`config.mk`:
```
export PLATFORM = asap7
export DESIGN_NAME = wb_port_arbiter
export DESIGN_NICKNAME = d
export VERILOG_FILES = /design/src/rtl/wb_port_arbiter.sv
export SDC_FILE = /design/constraint.sdc
export NUM_CORES = 1
export LEC_CHECK = 0
export CAP_MARGIN = 30
export CORE_UTILIZATION = 31
export CORNER = BC
export DETAILED_ROUTE_END_ITERATION = 10
export DONT_BUFFER_PORTS = 1
export MAX_ROUTING_LAYER = M5
export PLACE_DENSITY = 0.52
export SLEW_MARGIN = 40
export SYNTH_ARGS = -nofsm -noshare
export SYNTH_HDL_FRONTEND = slang
export SYNTH_SLANG_ARGS = --single-unit
```
`constraint.sdc`:
```
# times in ps, capacitances in fF
create_clock -name clk -period 150 [get_ports clk]
set_clock_uncertainty 20 [all_clocks]
set_input_delay 7.5 -clock clk [delete_from_list [all_inputs] [get_ports clk]]
set_output_delay 7.5 -clock clk [all_outputs]
set_load 0.5 [all_outputs]
```
`src/rtl/wb_port_arbiter.sv`:
```
// Two-requester register-file write-port arbiter with registered write outputs.
// Build option WB_ARB_RR_EN: round-robin tie-break; undefined gives fixed A priority.
module wb_port_arbiter #(
    parameter int unsigned DW = 32,
    parameter int unsigned AW = 5
) (
    input  logic          clk,
    input  logic          rst,
    input  logic          stall,
    input  logic          a_valid,
    input  logic [AW-1:0] a_addr,
    input  logic [DW-1:0] a_data,
    output logic          a_ready,
    input  logic          b_valid,
    input  logic [AW-1:0] b_addr,
    input  logic [DW-1:0] b_data,
    output logic          b_ready,
    output logic          wr_en,
    output logic [AW-1:0] wr_addr,
    output logic [DW-1:0] wr_data,
    output logic          sel
);

    typedef enum logic {
        REQ_A = 1'b0,
        REQ_B = 1'b1
    } req_e;

    req_e          last_q;
    req_e          last_d;
    logic          grant_a;
    logic          grant_b;
    logic          tie_to_b;
    logic [AW-1:0] win_addr;
    logic [DW-1:0] win_data;

    // Tie resolution; the fixed-priority build still tracks last but never consults it.
    always_comb begin
        tie_to_b = 1'b0;
`ifdef WB_ARB_RR_EN
        tie_to_b = (last_q == REQ_A);
`endif
    end

    always_comb begin
        grant_a = 1'b0;
        grant_b = 1'b0;
        last_d  = last_q;
        if (!rst && !stall) begin
            if (a_valid && b_valid) begin
                grant_a = !tie_to_b;
                grant_b = tie_to_b;
            end else begin
                grant_a = a_valid;
                grant_b = b_valid;
            end
        end
        if (grant_a) begin
            last_d = REQ_A;
        end else if (grant_b) begin
            last_d = REQ_B;
        end
    end

    assign a_ready  = grant_a;
    assign b_ready  = grant_b;
    assign win_addr = grant_b ? b_addr : a_addr;
    assign win_data = grant_b ? b_data : a_data;

    always_ff @(posedge clk) begin
        if (rst) begin
            last_q  <= REQ_B;
            wr_en   <= 1'b0;
            wr_addr <= '0;
            wr_data <= '0;
            sel     <= 1'b0;
        end else begin
            last_q <= last_d;
            wr_en  <= 1'b0;
            if (grant_a || grant_b) begin
                // Writes to register 0 are consumed without a strobe.
                wr_en   <= |win_addr;
                wr_addr <= win_addr;
                wr_data <= win_data;
                sel     <= grant_b;
            end
        end
    end

endmodule

```
==> impl_metrics.sql <==
INSERT INTO impl_metrics (metric_group, metric, value, unit) VALUES
('route', 'vias_per_cell', '5.570', ''),
('worst_setup_path', 'setup.worst_path.class', 'primary input to flop', ''),
('worst_setup_path', 'required', '171', 'ps'),
('sta', 'final_critical_path_setup_slack', '-1.906', 'ps'),
('power', 'p_switching', '0.0002551', 'W'),
('synth', 'portion_of_the_post_synthesis_area_used_by_sequential_elements', '0.3135', ''),
('sta', 'timing.final.max_slew_violations', '0', ''),
('floorplan', 'start_util', '0.3206', ''),
('sta', 'timing.hold.ws', '-28.13', 'ps'),
('power', 'clock_power_share', '0.283', ''),
('worst_setup_path', 'timing.critical_path.slowest_cell_delay', '42', 'ps'),
('cells_and_area', 'area.growth.synth_to_final', '50.12', '%'),
('cells_and_area', 'final_core_utilization', '0.4813', ''),
('worst_setup_path', 'worstPathCellList', 'OR4x2 > BUFx6f > AO21x1 > BUFx2 > OA21x2 > BUFx2 > BUFx2', ''),
('clock_tree', 'clock_latency', '42', 'ps'),
('worst_setup_path', 'critPathBufInv', '4', ''),
('synth', 'ys_warn_count', '1', ''),
('cells_and_area', 'num-fill-cells', '557', ''),
('power', 'ir_worst_vdd', '7792', 'uV'),
('route', 'dr.pass1.iters', '3', ''),
('sta', 'report.final.hold_viol_count', '37', ''),
('sta', 'timing.final.setup_violations', '2', ''),
('floorplan', 'die_h', '12.82', 'um'),
('sta', 'grt_setup_unrepaired', 'no', ''),
('power', 'power_per_cell_area', '18430', 'nW/um^2'),
('power', 'reported_leakage_power', '36.21', 'nW'),
('sta', 'fmaxAchievable', '6583', 'MHz'),
('placed_design', 'io_buffers', '0', ''),
('clock_tree', 'cts_tree', 'built', ''),
('placed_design', 'dpl-instance-area', '38.72', 'um^2'),
('clock_tree', 'clk_pin_slew_worst_paths', '18', 'ps'),
('floorplan', 'io_pins', '120', ''),
('run_status', 'outcome', 'finished with violations', ''),
('sta', 'slew_headroom', '0.7882', ''),
('global_route', 'grt_max_degree', '42', ''),
('floorplan', 'coreArea', '113.2', 'um^2'),
('worst_setup_path', 'critical-path-top-delay-family', 'buffers and inverters', ''),
('clock_tree', 'ctsHtreeMaxLevel', '2', ''),
('route', 'wl', '844', 'um'),
('worst_hold_path', 'min-delay-path-class', 'primary input to flop', ''),
('clock_tree', 'cts_num_sinks', '39', ''),
('floorplan', 'die_width', '12.82', 'um'),
('synth', 'ys_ff_latch', '39', ''),
('synth', 'dominantRegCellSynth', 'DFFHQNx1_ASAP7_75t_R', ''),
('route', 'route.antenna.remaining_nets', '0', ''),
('synth', 'synthArstFlopShare', '0', ''),
('worst_setup_path', 'worstPathMaxFanout', '41', ''),
('power', 'seq_power_share', '0.442', ''),
('cells_and_area', 'antennaDiodeCount', '0', ''),
('clock_tree', 'clockRootBuffer', 'BUFx4_ASAP7_75t_R', ''),
('power', 'power_switching_share', '0.2542', ''),
('worst_setup_path', 'timing.critical_path.to_type', 'flop', ''),
('cells_and_area', 'design_area', '54.46', 'um^2'),
('synth', 'post_synth_instance_area', '36.28', 'um^2'),
('sta', 'period_needed', '151.9', 'ps'),
('synth', 'syn_avg_cell_area', '0.1390', 'um^2'),
('run', 'drv.max_cap_violation_count', '0', ''),
('floorplan', 'design.die.area', '164.3', 'um^2'),
('power', 'report.power.total', '0.001004', 'W'),
('power', 'power_report.internal_total', '0.0007487', 'W'),
('route', 'drc', '0', ''),
('floorplan', 'num_rows', '39', ''),
('synth', 'synthCells', '261', ''),
('power', 'share_comb_of_total_power', '0.275', ''),
('sta', 'tightestPinTransition', '67.77', 'ps'),
('worst_setup_path', 'critPathLaunchType', 'primary input', ''),
('synth', 'synthesis.nets', '340', ''),
('run_status', 'failed_checks', 'negative hold slack, negative setup slack', ''),
('worst_setup_path', 'crit_path_top_delay_cell', 'OR4x2_ASAP7_75t_R', ''),
('global_route', 'number_of_global_route_vias_before_repair', '2742', ''),
('route', 'drt_iter0_markers', '26', '');
[cells in the final DEF (no fill, tap or decap), drive strengths merged]
| cell type | count |
|---|---|
| AND2 | 65 |
| AND4 | 5 |
| AO21 | 5 |
| AOI21 | 37 |
| BUF | 222 |
| DFFHQN | 39 |
| INV | 44 |
| NAND2 | 1 |
| NOR2 | 1 |
| OA21 | 7 |
| OA31 | 32 |
| OAI21 | 1 |
| OR3 | 1 |
| OR4 | 3 |
| OR5 | 1 |
[worst min-delay path, cell delays in order]
cell	delay, ps
AOI21x1_ASAP7_75t_R	6
BUFx2_ASAP7_75t_R	13
OA31x2_ASAP7_75t_R	16
[path summary, 6_finish.rpt]
path | slack [ps] | to | start | cells past startpoint
max reg2reg | 6 | wr_addr[4]$_SDFFE_PP0P_ | wr_addr[4]$_SDFFE_PP0P_ | 6
max | -2 | wr_addr[1]$_SDFFE_PP0P_ | rst | 7
min reg2reg | 45 | wr_data[1]$_SDFFE_PP0P_ | wr_data[1]$_SDFFE_PP0P_ | 3
min | -28 | wr_data[1]$_SDFFE_PP0P_ | rst | 3
[timing repair]
| item | CTS | global route |
|---|---|---|
| resized for setup | 0 | 0 |
| hold endpoints to repair | 39 | 39 |
| setup buffers | 0 | 0 |
| setup endpoints to repair | 0 | 0 |
| hold buffers | 101 | 102 |
[synthesized netlist by cell type, types with 5 or more instances]
| library cell | number | area (um^2) |
|---|---|---|
| AND2x2_ASAP7_75t_R | 45 | 3.937 |
| AND2x4_ASAP7_75t_R | 20 | 2.916 |
| AND4x1_ASAP7_75t_R | 5 | 0.5103 |
| AO21x1_ASAP7_75t_R | 5 | 0.4374 |
| AOI21x1_ASAP7_75t_R | 37 | 4.316 |
| BUFx2_ASAP7_75t_R | 8 | 0.5832 |
| DFFHQNx1_ASAP7_75t_R | 39 | 11.37 |
| INVx1_ASAP7_75t_R | 41 | 1.793 |
| OA21x2_ASAP7_75t_R | 7 | 0.7144 |
| OA31x2_ASAP7_75t_R | 32 | 6.998 |
[logic make-up (layout without fill, tap and decap cells)]
| family | after synthesis | in the layout | synth area share |
|---|---|---|---|
| compound gates | 82 | 82 | 0.3469 |
| buf+inv | 63 | 266 | 0.1158 |
| flops | 39 | 39 | 0.3135 |
| simple gates | 77 | 77 | 0.2239 |
[through the flow]
stage / std cells / setup TNS, ps / setup slack, ps
global route: 542 / 0 / 2.600
detailed placement: 331 / -278.2 / -11.25
floorplan: 261 / -32.07 / -1.624
global placement: 331 / -236.7 / -9.962
finish: 542 / -2.730 / -1.906
CTS: 440 / 0 / 18.72
[power groups by stage]
stage	Clock (W)	Sequential, W	Combinational (W)
2_1_floorplan	0	0.000456	0.000160
3_3_place_gp	0	0.000458	0.000156
3_5_place_dp	0	0.000458	0.000156
4_1_cts	0.000292	0.000444	0.000217
5_1_grt	0.000303	0.000445	0.000289
6_report	0.000284	0.000444	0.000276
[flip-flops by register name, indices dropped and copies added (netlist names)]
name / flops
wr_addr: 5
wr_data: 32
wr_en: 1
sel: 1
[area by class of cell]
type                    count  area [um^2]  area share
inverters                  43        1.925     0.03534
multi-input cells         159        21.64      0.3973
clock buffers               7       0.8602     0.01580
repair buffers            215        16.32      0.2996
flip-flops and latches     39        11.37      0.2088
well taps                  78        2.274     0.04177
clock inverters             1      0.07290    0.001339
[layer usage]
layer,part of all wire,up-vias,track usage,wire length (um)
M1,-,1257,-,-
M2,0.38,1543,0.1207,317
M3,0.48,155,0.1090,401
M4,0.083,64,0.02526,70
M5,0.064,0,0.02784,54
M6,0,0,-,0
M7,0,-,-,0
Power figures use the tool's default switching activity.
